`config.mk`:
```
export PLATFORM = asap7
export DESIGN_NAME = adaptive_slicer
export DESIGN_NICKNAME = d
export VERILOG_FILES = /design/src/rtl/adaptive_slicer.sv
export SDC_FILE = /design/constraint.sdc
export NUM_CORES = 1
export LEC_CHECK = 0
export ABC_AREA = 1
export BUFFER_PORTS_ARGS = -buffer_cell BUFx2_ASAP7_75t_R
export CAP_MARGIN = 15
export CORE_ASPECT_RATIO = 1.75
export CORE_UTILIZATION = 30
export CORNER = WC
export DETAILED_ROUTE_END_ITERATION = 7
export PLACE_DENSITY = 0.47
export SYNTH_ARGS = -nofsm -noshare
export SYNTH_HDL_FRONTEND = slang
export SYNTH_SLANG_ARGS = --single-unit
```
`constraint.sdc`:
```
# times in ps, capacitances in fF
create_clock -name sys_clk -period 1310 [get_ports sys_clk]
set_clock_uncertainty 10 [all_clocks]
set_input_delay 0 -clock sys_clk [delete_from_list [all_inputs] [get_ports sys_clk]]
set_output_delay 0 -clock sys_clk [all_outputs]
set_load 0.5 [all_outputs]
```
`src/rtl/adaptive_slicer.sv`:
```
// adaptive_slicer: 4-ASK I/Q slicer with a block-averaged reference level (mean |x|).
// Optional macro SLICER_ERROR_OUT_EN compiles in the registered slicing-error outputs.
`default_nettype none

module adaptive_slicer #(
  parameter int                 ACC_LOG2 = 18,
  parameter logic signed [17:0] INIT_REF = 18'sd32768
) (
  input  logic               sys_clk,
  input  logic               reset,
  input  logic               sam_clk_en,
  input  logic               sym_clk_en,
  input  logic signed [17:0] dec_in_I,
  input  logic signed [17:0] dec_in_Q,
  output logic [1:0]         slicer_out_I,
  output logic [1:0]         slicer_out_Q,
  output logic               sym_valid,
  output logic [17:0]        ref_level,
  output logic               ref_valid,
  output logic signed [17:0] error_I,
  output logic signed [17:0] error_Q
);

  localparam int ACC_W = 19 + ACC_LOG2;

  logic                sym_en;
  logic [16:0]         abs_i;
  logic [16:0]         abs_q;
  logic [17:0]         abs_sum;
  logic [ACC_W-1:0]    acc;
  logic [ACC_W-1:0]    acc_nxt;
  logic [ACC_LOG2-1:0] cnt;
  logic [1:0]          dec_i;
  logic [1:0]          dec_q;

  // Symbol enable is always coincident with a sample enable.
  assign sym_en = sym_clk_en & sam_clk_en;

  // Saturating magnitude: the most negative code maps to +131071.
  function automatic logic [16:0] abs_sat(input logic signed [17:0] x);
    logic [17:0] neg;
    neg = -x;
    if (x == -18'sd131072) return 17'h1ffff;
    else if (x[17])        return neg[16:0];
    else                   return x[16:0];
  endfunction

  function automatic logic [1:0] slice(input logic signed [17:0] x, input logic [17:0] r);
    logic signed [19:0] xs;
    logic signed [19:0] rs;
    xs = {{2{x[17]}}, x};
    rs = {2'b00, r};
    if (xs < -rs)      return 2'b00;
    else if (x[17])    return 2'b01;
    else if (xs < rs)  return 2'b10;
    else               return 2'b11;
  endfunction

  assign abs_i   = abs_sat(dec_in_I);
  assign abs_q   = abs_sat(dec_in_Q);
  assign abs_sum = {1'b0, abs_i} + {1'b0, abs_q};
  assign acc_nxt = acc + ACC_W'(abs_sum);
  assign dec_i   = slice(dec_in_I, ref_level);
  assign dec_q   = slice(dec_in_Q, ref_level);

  always_ff @(posedge sys_clk) begin
    if (reset) begin
      slicer_out_I <= 2'b10;
      slicer_out_Q <= 2'b10;
      sym_valid    <= 1'b0;
      ref_level    <= INIT_REF;
      ref_valid    <= 1'b0;
      acc          <= '0;
      cnt          <= '0;
    end else if (sym_en) begin
      slicer_out_I <= dec_i;
      slicer_out_Q <= dec_q;
      sym_valid    <= 1'b1;
      cnt          <= cnt + 1'b1;
      // The closing symbol was sliced with the old level above; the new level applies next.
      if (cnt == '1) begin
        ref_level <= acc_nxt[ACC_LOG2+1 +: 18];
        ref_valid <= 1'b1;
        acc       <= '0;
      end else begin
        acc <= acc_nxt;
      end
    end else begin
      sym_valid <= 1'b0;
    end
  end

`ifdef SLICER_ERROR_OUT_EN
  // Error against the reconstructed level (+-R/2, +-3R/2), saturated to 18 bits.
  function automatic logic signed [17:0] slice_err(input logic signed [17:0] x,
                                                   input logic [1:0] d,
                                                   input logic [17:0] r);
    logic signed [19:0] xs;
    logic signed [19:0] rs;
    logic signed [19:0] half;
    logic signed [19:0] lvl;
    logic signed [19:0] diff;
    xs   = {{2{x[17]}}, x};
    rs   = {2'b00, r};
    half = rs >>> 1;
    case (d)
      2'b00:   lvl = -(rs + half);
      2'b01:   lvl = -half;
      2'b10:   lvl = half;
      default: lvl = rs + half;
    endcase
    diff = xs - lvl;
    if (diff > 20'sd131072 - 20'sd1) return 18'sh1ffff;
    else if (diff < -20'sd131072)    return 18'sh20000;
    else                             return diff[17:0];
  endfunction

  always_ff @(posedge sys_clk) begin
    if (reset) begin
      error_I <= '0;
      error_Q <= '0;
    end else if (sym_en) begin
      error_I <= slice_err(dec_in_I, dec_i, ref_level);
      error_Q <= slice_err(dec_in_Q, dec_q, ref_level);
    end
  end
`else
  assign error_I = '0;
  assign error_Q = '0;
`endif

endmodule

`default_nettype wire

```
* Yosys cells after proc, flatten, opt, wreduce, memory -nomap -nowiden *
Index checks and enable logic that the tools add are counted.

word-level totals
  register bits after elaboration = 79
  bits of input ports = 40

cells by class
  muxes and demuxes = 12
  bitwise operators = 1
  equality and inequality tests = 3
  reductions and logical operators = 1
  order comparisons = 4
  add/sub/neg operators = 6

operators with widths
  kind                     number
  $mux W17                 4
  $eq A18 B18 Y1 const B   3
  $lt A18 B20 Y1           2
  $lt A18 B19 Y1           2
  $add A37 B18 Y37         1
  $mux W37                 1
  $neg A17 Y17             2
  $neg A18 Y20             1
  $add A17 B17 Y18         1
  $add A18 B1 Y18 const B  1
  $mux W2                  4
  $mux W1                  3
  $reduce_and A2 Y1        1
  $and A1 B1 Y1            1

* Depth between registers and ports, before layout *
Gate-level depths: netlist of the first run.

  depth in word-level cells = 6
  mapped depth = 27
  gate-level depth less buffers = 27

* Worst setup path before layout of the first run *
No wires, ideal clock.

  path kind = input port to flip-flop
  start point = input dec_in_I[1]
  end point = register acc[27]
  cell stages on the path = 22
  setup time = 28.3 ps
  data arrival time = 973.3 ps
  buffers on the path = 0
  required time = 1271.7 ps
  slack = 298.4 ps
  cell sequence = OR3x1 OR3x1 OR3x1 NOR2x2 AND3x4 NAND2x2 OR3x1 NOR2x2 INVx8 NAND2x2 FAx1 FAx1 MAJx2 AO21x1 AND2x2 OA21x2 AOI21x1 OAI21x1 NAND2x1 XOR2x2 AND2x2 OA21x2

on the way
  longest elaborated chain between the ends = 6

ends and longest elaborated chain
  element               line  RTL
  from (decl)           13    input logic signed [17:0] dec_in_I,
  $neg A17 Y17          42    neg = -x;
  $mux W17              44    else if (x[17]) return neg[16:0];
  $mux W17 (*)          43    if (x == -18'sd131072) return 17'h1ffff;
  $add A17 B17 Y18 (*)  61    assign abs_sum = {1'b0, abs_i} + {1'b0, abs_q};
  $add A37 B18 Y37 (*)  62    assign acc_nxt = acc + ACC_W'(abs_sum);
  $mux W37 (*)          81    if (cnt == '1) begin
  to (signal assigned)  86    acc <= acc_nxt;
  to (decl)             30    logic [ACC_W-1:0] acc;

Every way passes the cells marked *; elsewhere a longest branch is shown, timed or not.
A chain may end at the register's enable or synchronous reset.

* Worst setup path after layout of the first run *
  start point = input dec_in_I[0]
  end point = register acc[27]

The elaborated chain is that of the path after synthesis.

==> results.toml, run 1 <==
[detailed_routing]
drtPass1Iterations = 3
routedWlPerCell_microns = 2.378
drc = 0
postRouteAntennaNets = 0
num_vias = 8804
drt_iter0_drc = 59
routed_wl_microns = 3179
vias_per_cell = 6.585

[synthesis]
ys_top_cells_by_area = "DFFHQNx1 19%, NOR2x1 8.2%, OAI21x1 7.5%"
syn_inst = 1092
synth.most_common_cell = "INVx1"
avgSynthCellArea_sq_um = 0.1110
netlist_area_sq_um = 121.3
synth_ff_type = "DFFHQNx1"
yosysWarnings = 1
async_reset_ff_share_pct = 0
synthTopCellsByCount = "154 x INVx1, 113 x NOR2x1, 89 x NAND2x1"
synth_top_cell_by_area = "DFFHQNx1"
synth_top_area_share_pct = 19.00
synth-seq-cells = 79
ys_types = 43
ys_seq_area_share_pct = 19.00

[grt]
top_usage_layer = "M3"
first_global_vias = 8572
grt_use_m3_pct = 19.90
grt_usage_pct = 7.950
grt_pass1_wl_microns = 4806
grt.overflow.total = 0
grt_max_degree = 38
m4_usage_pct = 1.607
gr-usage-m2_pct = 14.14

[worst_setup_path]
cp-startpoint = "dec_in_I[0]"
setup.worst_path.end_class = "flip-flop"
worst_r2r_path_depth = 13
critPathKind = "in2reg"
ff2ff_setup_slack_ps = 554
cp.arrival_ps = 1109
timing.rr.start = "acc[2]$_SDFFE_PP0P_"
cp_max_fo = 9
r2r-end = "acc[27]$_SDFFE_PP0P_"
required_ps = 1361
cp-start-kind = "primary input"

[clock_tree]
root_buffer = "BUFx8"
clock_path_buffers = 2
tritoncts = "built"
clock_latency_ps = 81
cts.repair.resized = 0
cts_sinks = 79
htreeDepth = 3
cts-buffers-inserted = 9
clk_pin_slew_ps = 26

[power]
p_int_uw = 151.6
p_seq_share_pct = 27.0
p_clk_share_pct = 25.9
p_per_area_nw_per_um2 = 1799
pwr-share-comb_pct = 47.1
peakVddDrop_mv = 0.6267
switching_power_uw = 82.99
switching_share_pct = 35.14
p_leak_uw = 1.599

[placement]
gp_congestion = 0.5759
dp_cells = 1309
port_buffers = 63
dpl.hpwl_microns = 2664
dp_slack_ps = 167.1

[min_path]
hold_end = "acc[28]$_SDFFE_PP0P_"
hold_depth = 3
hold_path.class = "in2reg"
worstHoldStart = "reset"

[finish]
fill_cells = 2076
drive_above_1_share_pct = 27.61
area_growth_syn_to_layout_pct = 8.260
antennaDiodeCount = 0
nNetsFinal = 1194
fin_cells = 1337

[floorplan]
fp.dieH_microns = 28.60
rows = 98
fp.dieW_microns = 17.20
io-pin-count = 100
start_util_pct = 30.31
dieArea_sq_um = 491.7
core_sq_um = 400.1

[timing]
drv_slew = 0
period_needed_ps = 1059
relSlewSlack_pct = 31.40
worst_slack_ps = 251.2
rsz0062_at_grt = "false"
hold_viol_final = 0
finalSetupTns_ps = 0
fin_crit_sh_pct = 80.82
worst_pin_slew_ps = 219.5
fmax_mhz = 944.5
setup_viol = 0

[run_status]
status = "finished, final reports clean"

[job]
max_cap_viol_count = 0
through the flow:
step                      power (uW)  util [%]  hold WS, ps  cell area (sq um)
after floorplan                163.6         -       -6.090              122.8
after global placement         177.0     31.78        34.63              127.2
after detailed placement       176.7     31.78        34.56              127.2
after CTS                      238.5     32.81        4.703              131.3
after global routing           245.4     32.81        8.830              131.3
final                          236.2     32.81        7.575              131.3
logic make-up (layout without fill, tap and decap cells):
group / count (synthesis) / count (layout) / synth area share, %
AND/OR/NAND/NOR: 386 / 386 / 30.91
AO/OA/AOI/OAI: 303 / 303 / 27.71
buffers and inverters: 243 / 257 / 11.25
flip-flops: 79 / 79 / 19.00
XOR/XNOR: 56 / 56 / 7.407
adder cells (fa/ha/maj): 24 / 24 / 3.679
other: 1 / 36 / 0.03607
worst max-delay path by stage:
stage,to
finish,acc[27]$_SDFFE_PP0P_
global route,acc[27]$_SDFFE_PP0P_
CTS,acc[27]$_SDFFE_PP0P_
detailed placement,acc[27]$_SDFFE_PP0P_
global placement,acc[35]$_SDFFE_PP0P_
floorplan,acc[27]$_SDFFE_PP0P_
power groups by stage:
| stage | clock [uW] | combinational, uW | sequential [uW] |
|---|---|---|---|
| floorplan | 0 | 98.2 | 65.4 |
| finish | 61.3 | 111 | 63.7 |
| global placement | 0 | 111 | 65.8 |
| detailed placement | 0 | 111 | 65.8 |
| CTS | 62.7 | 112 | 63.8 |
| global route | 64.4 | 117 | 63.9 |
worst max-delay path, stage by stage:
cell and delay, ps:
BUFx2 35, OR3x1 54, OR3x1 56, OR3x1 63, NOR2x2 26, AND3x4 46
NAND2x2 19, OR3x1 59, NOR2x2 59, INVx8 41, NAND2x2 28, FAx1 122
FAx1 82, MAJx2 60, AO21x1 39, AND2x2 38, OA21x2 42, AOI21x1 24
OAI21x1 59, NAND2x1 27, XOR2x2 56, AND2x2 29, OA21x2 31
state kept, by name (all words and copies together) (netlist names):
| register | flops |
|---|---|
| acc | 37 |
| slicer_out_I | 2 |
| cnt | 18 |
| slicer_out_Q | 2 |
| ref_valid | 1 |
| sym_valid | 1 |
| ref_level | 18 |
area by class of cell:
class,count,area (sq um),area share (%)
multi-input cells,769,84.53,64.39
flip-flops and latches,79,23.04,17.55
inverters,161,7.334,5.586
repair buffers,80,5.832,4.442
well taps,196,5.715,4.354
clock buffers,15,3.178,2.421
tie cells,36,1.575,1.199
clock inverters,1,0.07290,0.05553
layout by cell type (no fill, tap or decap), types with 48 or more instances in the layout:
cell type,instances
INVx1,153
NOR2x1,113
NAND2x1,89
BUFx2,80
DFFHQNx1,79
OAI21x1,78
AO21x1,68
AND2x2,64
AOI21x1,63
OA21x2,49
AND3x1,48
metal layers:
metal	up-vias	wire length (microns)	share of wire (%)
M1	3528	-	-
M2	4940	1056	33
M3	291	1908	60
M4	45	138	4.3
M5	0	75	2.4
M6	0	0	0
M7	-	0	0
repair_timing:
item | CTS | global route
setup buffers | 0 | 0
hold endpoints to repair | 16 | 0
hold buffers | 12 | 0
Note: power is estimated with default switching activity, not from simulation.
==> inputs of run 2 (changes only) <==
Settings changed: PLACE_DENSITY 0.47 to 0.49.
Clock period 1310 ps to 860 ps, I/O delays scaled along.
==> results.toml, run 2 (same netlist as run 1, synthesis figures left out) <==
[finish]
area_growth_syn_to_layout_pct = 18.62
final_common_cell = "BUFx2"
nNetsFinal = 1334
antennaDiodeCount = 0
reg.largest.list = "acc x37, cnt x18, ref_level x18"
drive_above_1_share_pct = 36.85
largest-register = "acc"
largest_reg_flops = 37
final_cell_mix = "192 x BUFx2, 152 x INVx1, 111 x NOR2x1, 82 x NAND2x1, 79 x DFFHQNx1"

[power]
p_clk_share_pct = 20.0
switching_power_uw = 141.9
pwr-share-comb_pct = 55.1
peakVddDrop_mv = 1.016
p_leak_uw = 1.828
switching_share_pct = 36.51
p_int_uw = 244.9
p_per_area_nw_per_um2 = 2701
p_seq_share_pct = 24.9
p_total_uw = 388.6

[timing]
holdWs_ps = 12.52
hold_viol_final = 0
period_needed_ps = 899.4
worst_slack_ps = -39.36
fin_crit_sh_pct = 104.6
worst_pin_slew_ps = 226.7
rsz0062_at_grt = "true"
drv_slew = 0
setup_viol = 39
relSlewSlack_pct = 29.16
fmax_mhz = 1112

[clock_tree]
clock_latency_ps = 81
clk_pin_slew_ps = 28
htreeDepth = 3
cts-buffers-inserted = 9
clock_path_buffers = 2
root_buffer = "BUFx8"
cts_sinks = 79
tritoncts = "built"

[detailed_routing]
routedWlPerCell_microns = 2.252
drc = 0
postRouteAntennaNets = 0
num_vias = 9503
routed_wl_microns = 3326
wl_m2_microns = 1138
m4_length_microns = 180
drt_iter0_drc = 159
vias_per_cell = 6.434
drtPass1Iterations = 4
dr_wl_m3_microns = 1927

[floorplan]
dieArea_sq_um = 491.7
fp.dieW_microns = 17.20
fp.dieH_microns = 28.60
rows = 98
io-pin-count = 100
core_sq_um = 400.1
start_util_pct = 30.31

[grt]
grt.overflow.total = 0
grt_pass1_wl_microns = 4899
first_global_vias = 8950
grt_usage_pct = 8.068
grt_max_degree = 37

[placement]
dpl.hpwl_microns = 2772
port_buffers = 63
gp_congestion = 0.5756

[worst_setup_path]
setup.worst_path.end_class = "flip-flop"
cp-start-kind = "primary input"
cp_max_fo = 5
required_ps = 909
cp.arrival_ps = 948
critPathKind = "in2reg"

[run_status]
violations = "negative setup slack"
status = "finished with violations"

[job]
max_cap_viol_count = 0

[min_path]
hold_path.class = "in2reg"
==> run 2: area by class of cell <==
| cell class | instances | area [sq um] |
|---|---|---|
| fill | 2105 | 256.2 |
| multi-input combinational | 769 | 85.88 |
| sequential | 79 | 23.04 |
| timing repair buffer | 220 | 17.12 |
| inverter | 161 | 7.348 |
| tap | 196 | 5.715 |
| clock buffer | 12 | 2.100 |
| tie | 36 | 1.575 |
| clock inverter | 4 | 1.079 |
==> run 2: path summary, 6_finish.rpt <==
check	startpoint	to	slack, ps	cells past startpoint
worst min register to register	cnt[17]$_SDFFE_PP0P_	cnt[17]$_SDFFE_PP0P_	70	1
worst max-delay path	dec_in_I[2]	acc[19]$_SDFFE_PP0P_	-39	25
worst max register to register	acc[1]$_SDFFE_PP0P_	acc[19]$_SDFFE_PP0P_	160	15
worst min-delay path	dec_in_Q[16]	slicer_out_Q[0]$_SDFFE_PP0P_	13	6
==> run 2: through the flow <==
stage	setup WS, ps	util (%)	std cells	cell area [sq um]	TNS [ps]
2_1_floorplan	-145.3	-	1127	123.3	-3652
3_3_place_gp	-149.9	34.06	1424	136.3	-5953
3_5_place_dp	-154.2	34.06	1424	136.3	-6074
4_1_cts	-39.77	35.58	1466	142.4	-764.7
5_1_grt	-63.08	35.95	1477	143.8	-1926
6_report	-39.36	35.95	1477	143.8	-753.2
==> run 2: what timing repair did <==
item,CTS,global route
gates resized for setup,24,14
pin swaps,33,42
setup buffers,16,11
hold buffers,10,0
hold endpoints to repair,16,0
setup endpoints to repair,44,47
==> run 2: power by group through the flow <==
stage | Sequential (uW) | Combinational [uW] | Clock [uW]
3_3_place_gp | 99.8 | 202 | 0
5_1_grt | 96.8 | 224 | 81.5
4_1_cts | 96.7 | 209 | 78.8
3_5_place_dp | 99.8 | 203 | 0
6_report | 96.7 | 214 | 77.8
2_1_floorplan | 99.5 | 150 | 0
==> run 2: critical path, stage by stage <==
cell     delay (ps)
BUFx12f          20
OR3x1            49
OR3x1            51
OR3x1            59
NOR2x2           21
AND3x4           42
NAND2x2          13
OR3x1            54
NOR2x2           39
INVx8            20
NAND2x2          19
FAx1             75
INVx1            35
NAND2x2          28
FAx1             41
MAJx2            53
AO21x1           37
AND2x2           35
OA21x2           41
AOI21x1          26
OAI21x1          37
BUFx3            41
XOR2x2           50
AO21x1           27
AND2x2           30
==> run 2: routing by layer <==
metal  vias to the layer above  share of wire [%]  track usage [%]
M3                         336                 58            19.95
M6                           0                  0                0
M2                        5309                 34            14.93
M5                           0                2.4            1.698
M4                          50                5.4            1.741
M7                           -                  0                0
M1                        3808                  -                -
==> inputs of run 3 (changes only) <==
Settings changed: CELL_PAD_IN_SITES_DETAIL_PLACEMENT set to 1, CELL_PAD_IN_SITES_GLOBAL_PLACEMENT set to 2, PLACE_DENSITY 0.49 to 0.68.
Clock period 860 ps to 1010 ps, I/O delays scaled along.
==> results.toml, run 3 (same netlist as run 1, synthesis figures left out) <==
[worst_setup_path]
setup.worst_path.end_class = "flip-flop"
required_ps = 1055
cp.arrival_ps = 995
critPathKind = "in2reg"
cp_max_fo = 7
cp-start-kind = "primary input"

[detailed_routing]
postRouteAntennaNets = 0
drt_iter0_drc = 146
drc = 0
vias_per_cell = 6.513
routedWlPerCell_microns = 2.419
routed_wl_microns = 3374
num_vias = 9086
drtPass1Iterations = 3

[job]
max_cap_viol_count = 0

[run_status]
status = "finished, final reports clean"

[finish]
antennaDiodeCount = 0
reg.largest.list = "acc x37, cnt x18, ref_level x18"
nNetsFinal = 1252
area_growth_syn_to_layout_pct = 12.26
final_cell_mix = "153 x INVx1, 132 x BUFx2, 113 x NOR2x1, 89 x NAND2x1, 79 x DFFHQNx1"
largest_reg_flops = 37
largest-register = "acc"
multi_input_area_sq_um = 84.53
drive_above_1_share_pct = 31.11
final_common_cell = "INVx1"
fill_cells = 2499
regArea_sq_um = 23.04

[grt]
grt_max_degree = 28
grt_usage_pct = 8.435
first_global_vias = 9158
grt.overflow.total = 0
grt_pass1_wl_microns = 5123

[timing]
setup_viol = 0
drv_slew = 0
relSlewSlack_pct = 23.29
period_needed_ps = 949.6
hold_viol_final = 0
holdWs_ps = 4.633
rsz0062_at_grt = "false"
fin_crit_sh_pct = 94.02
fmax_mhz = 1053
worst_slack_ps = 60.41
worst_pin_slew_ps = 245.5

[placement]
dpl.hpwl_microns = 2850
port_buffers = 63
dp_slack_ps = -24.26
gp_congestion = 0.5744

[clock_tree]
root_buffer = "BUFx8"
cts-buffers-inserted = 9
tritoncts = "built"
cts_sinks = 79
postCtsSetupBuffers = 0
clk_pin_slew_ps = 28
clock_latency_ps = 82
hold_buffers = 9
clock_path_buffers = 2
cts.repair.resized = 0
htreeDepth = 3

[floorplan]
fp.dieH_microns = 28.60
start_util_pct = 30.31
dieArea_sq_um = 491.7
io-pin-count = 100
fp.dieW_microns = 17.20
core_sq_um = 400.1
rows = 98

[power]
p_leak_uw = 1.682
p_per_area_nw_per_um2 = 2382
peakVddDrop_mv = 1.069

[min_path]
hold_path.class = "in2reg"
run 3: changes by cell type in the layout (fill, tap and decap cells not counted), sizes merged:
| cell | previous run | this run |
|---|---|---|
| CKINVDC | 3 | 2 |
| BUF | 232 | 151 |
run 3: per-layer routing:
metal	up-vias	track usage (%)	wire length (microns)
M7	-	0	0
M5	0	2.069	66
M6	0	0	0
M4	44	1.560	138
M3	239	21.07	2009
M1	3644	-	-
M2	5159	15.32	1161
run 3: per-stage QoR:
step / instances / utilization, % / cell area, sq um / setup TNS (ps) / total power (uW)
3_5_place_dp: 1370 / 32.92 / 131.7 / -178.0 / 244.1
6_report: 1395 / 34.03 / 136.1 / 0 / 324.3
4_1_cts: 1395 / 34.03 / 136.1 / 0 / 327.0
2_1_floorplan: 1127 / - / 122.8 / 0 / 211.7
3_3_place_gp: 1370 / 32.92 / 131.7 / -93.80 / 243.6
5_1_grt: 1395 / 34.03 / 136.1 / 0 / 336.9
run 3: layout make-up:
class / instances / share of cell area (%)
clock buffer: 13 / 2.206
tap: 196 / 4.198
timing repair buffer: 138 / 7.454
sequential: 79 / 16.92
clock inverter: 3 / 0.5783
tie: 36 / 1.157
multi-input combinational: 769 / 62.10
inverter: 161 / 5.387
run 3: worst max-delay path, stage by stage:
cell     delay (ps)
BUFx2            25
OR3x1            50
OR3x1            49
OR3x1            60
NOR2x2           22
AND3x4           42
NAND2x2          14
OR3x1            55
NOR2x2           40
INVx8            26
BUFx2            45
NAND2x2          23
FAx1             99
INVx1            44
NAND2x1          38
OAI21x1          28
AO21x1           55
AO21x1           45
AO21x1           43
AO21x1           61
NAND2x1          37
AND2x2           42
OAI21x1          17
AOI21x1          24
run 3: worst paths after layout:
check	start	end	slack [ps]	cells past startpoint
setup reg to reg	acc[1]$_SDFFE_PP0P_	acc[35]$_SDFFE_PP0P_	286	15
hold / removal	dec_in_Q[14]	slicer_out_Q[0]$_SDFFE_PP0P_	5	5
hold reg to reg	cnt[17]$_SDFFE_PP0P_	cnt[17]$_SDFFE_PP0P_	69	1
setup / recovery	dec_in_I[1]	acc[32]$_SDFFE_PP0P_	60	24
run 3: power breakdown:
group	total, uW	leakage, uW	internal [uW]	switching, uW
clock	83.0	0.0677	50.4	32.5
sequential	82.3	0.204	79.6	2.50
combinational	159	1.41	77.8	79.8
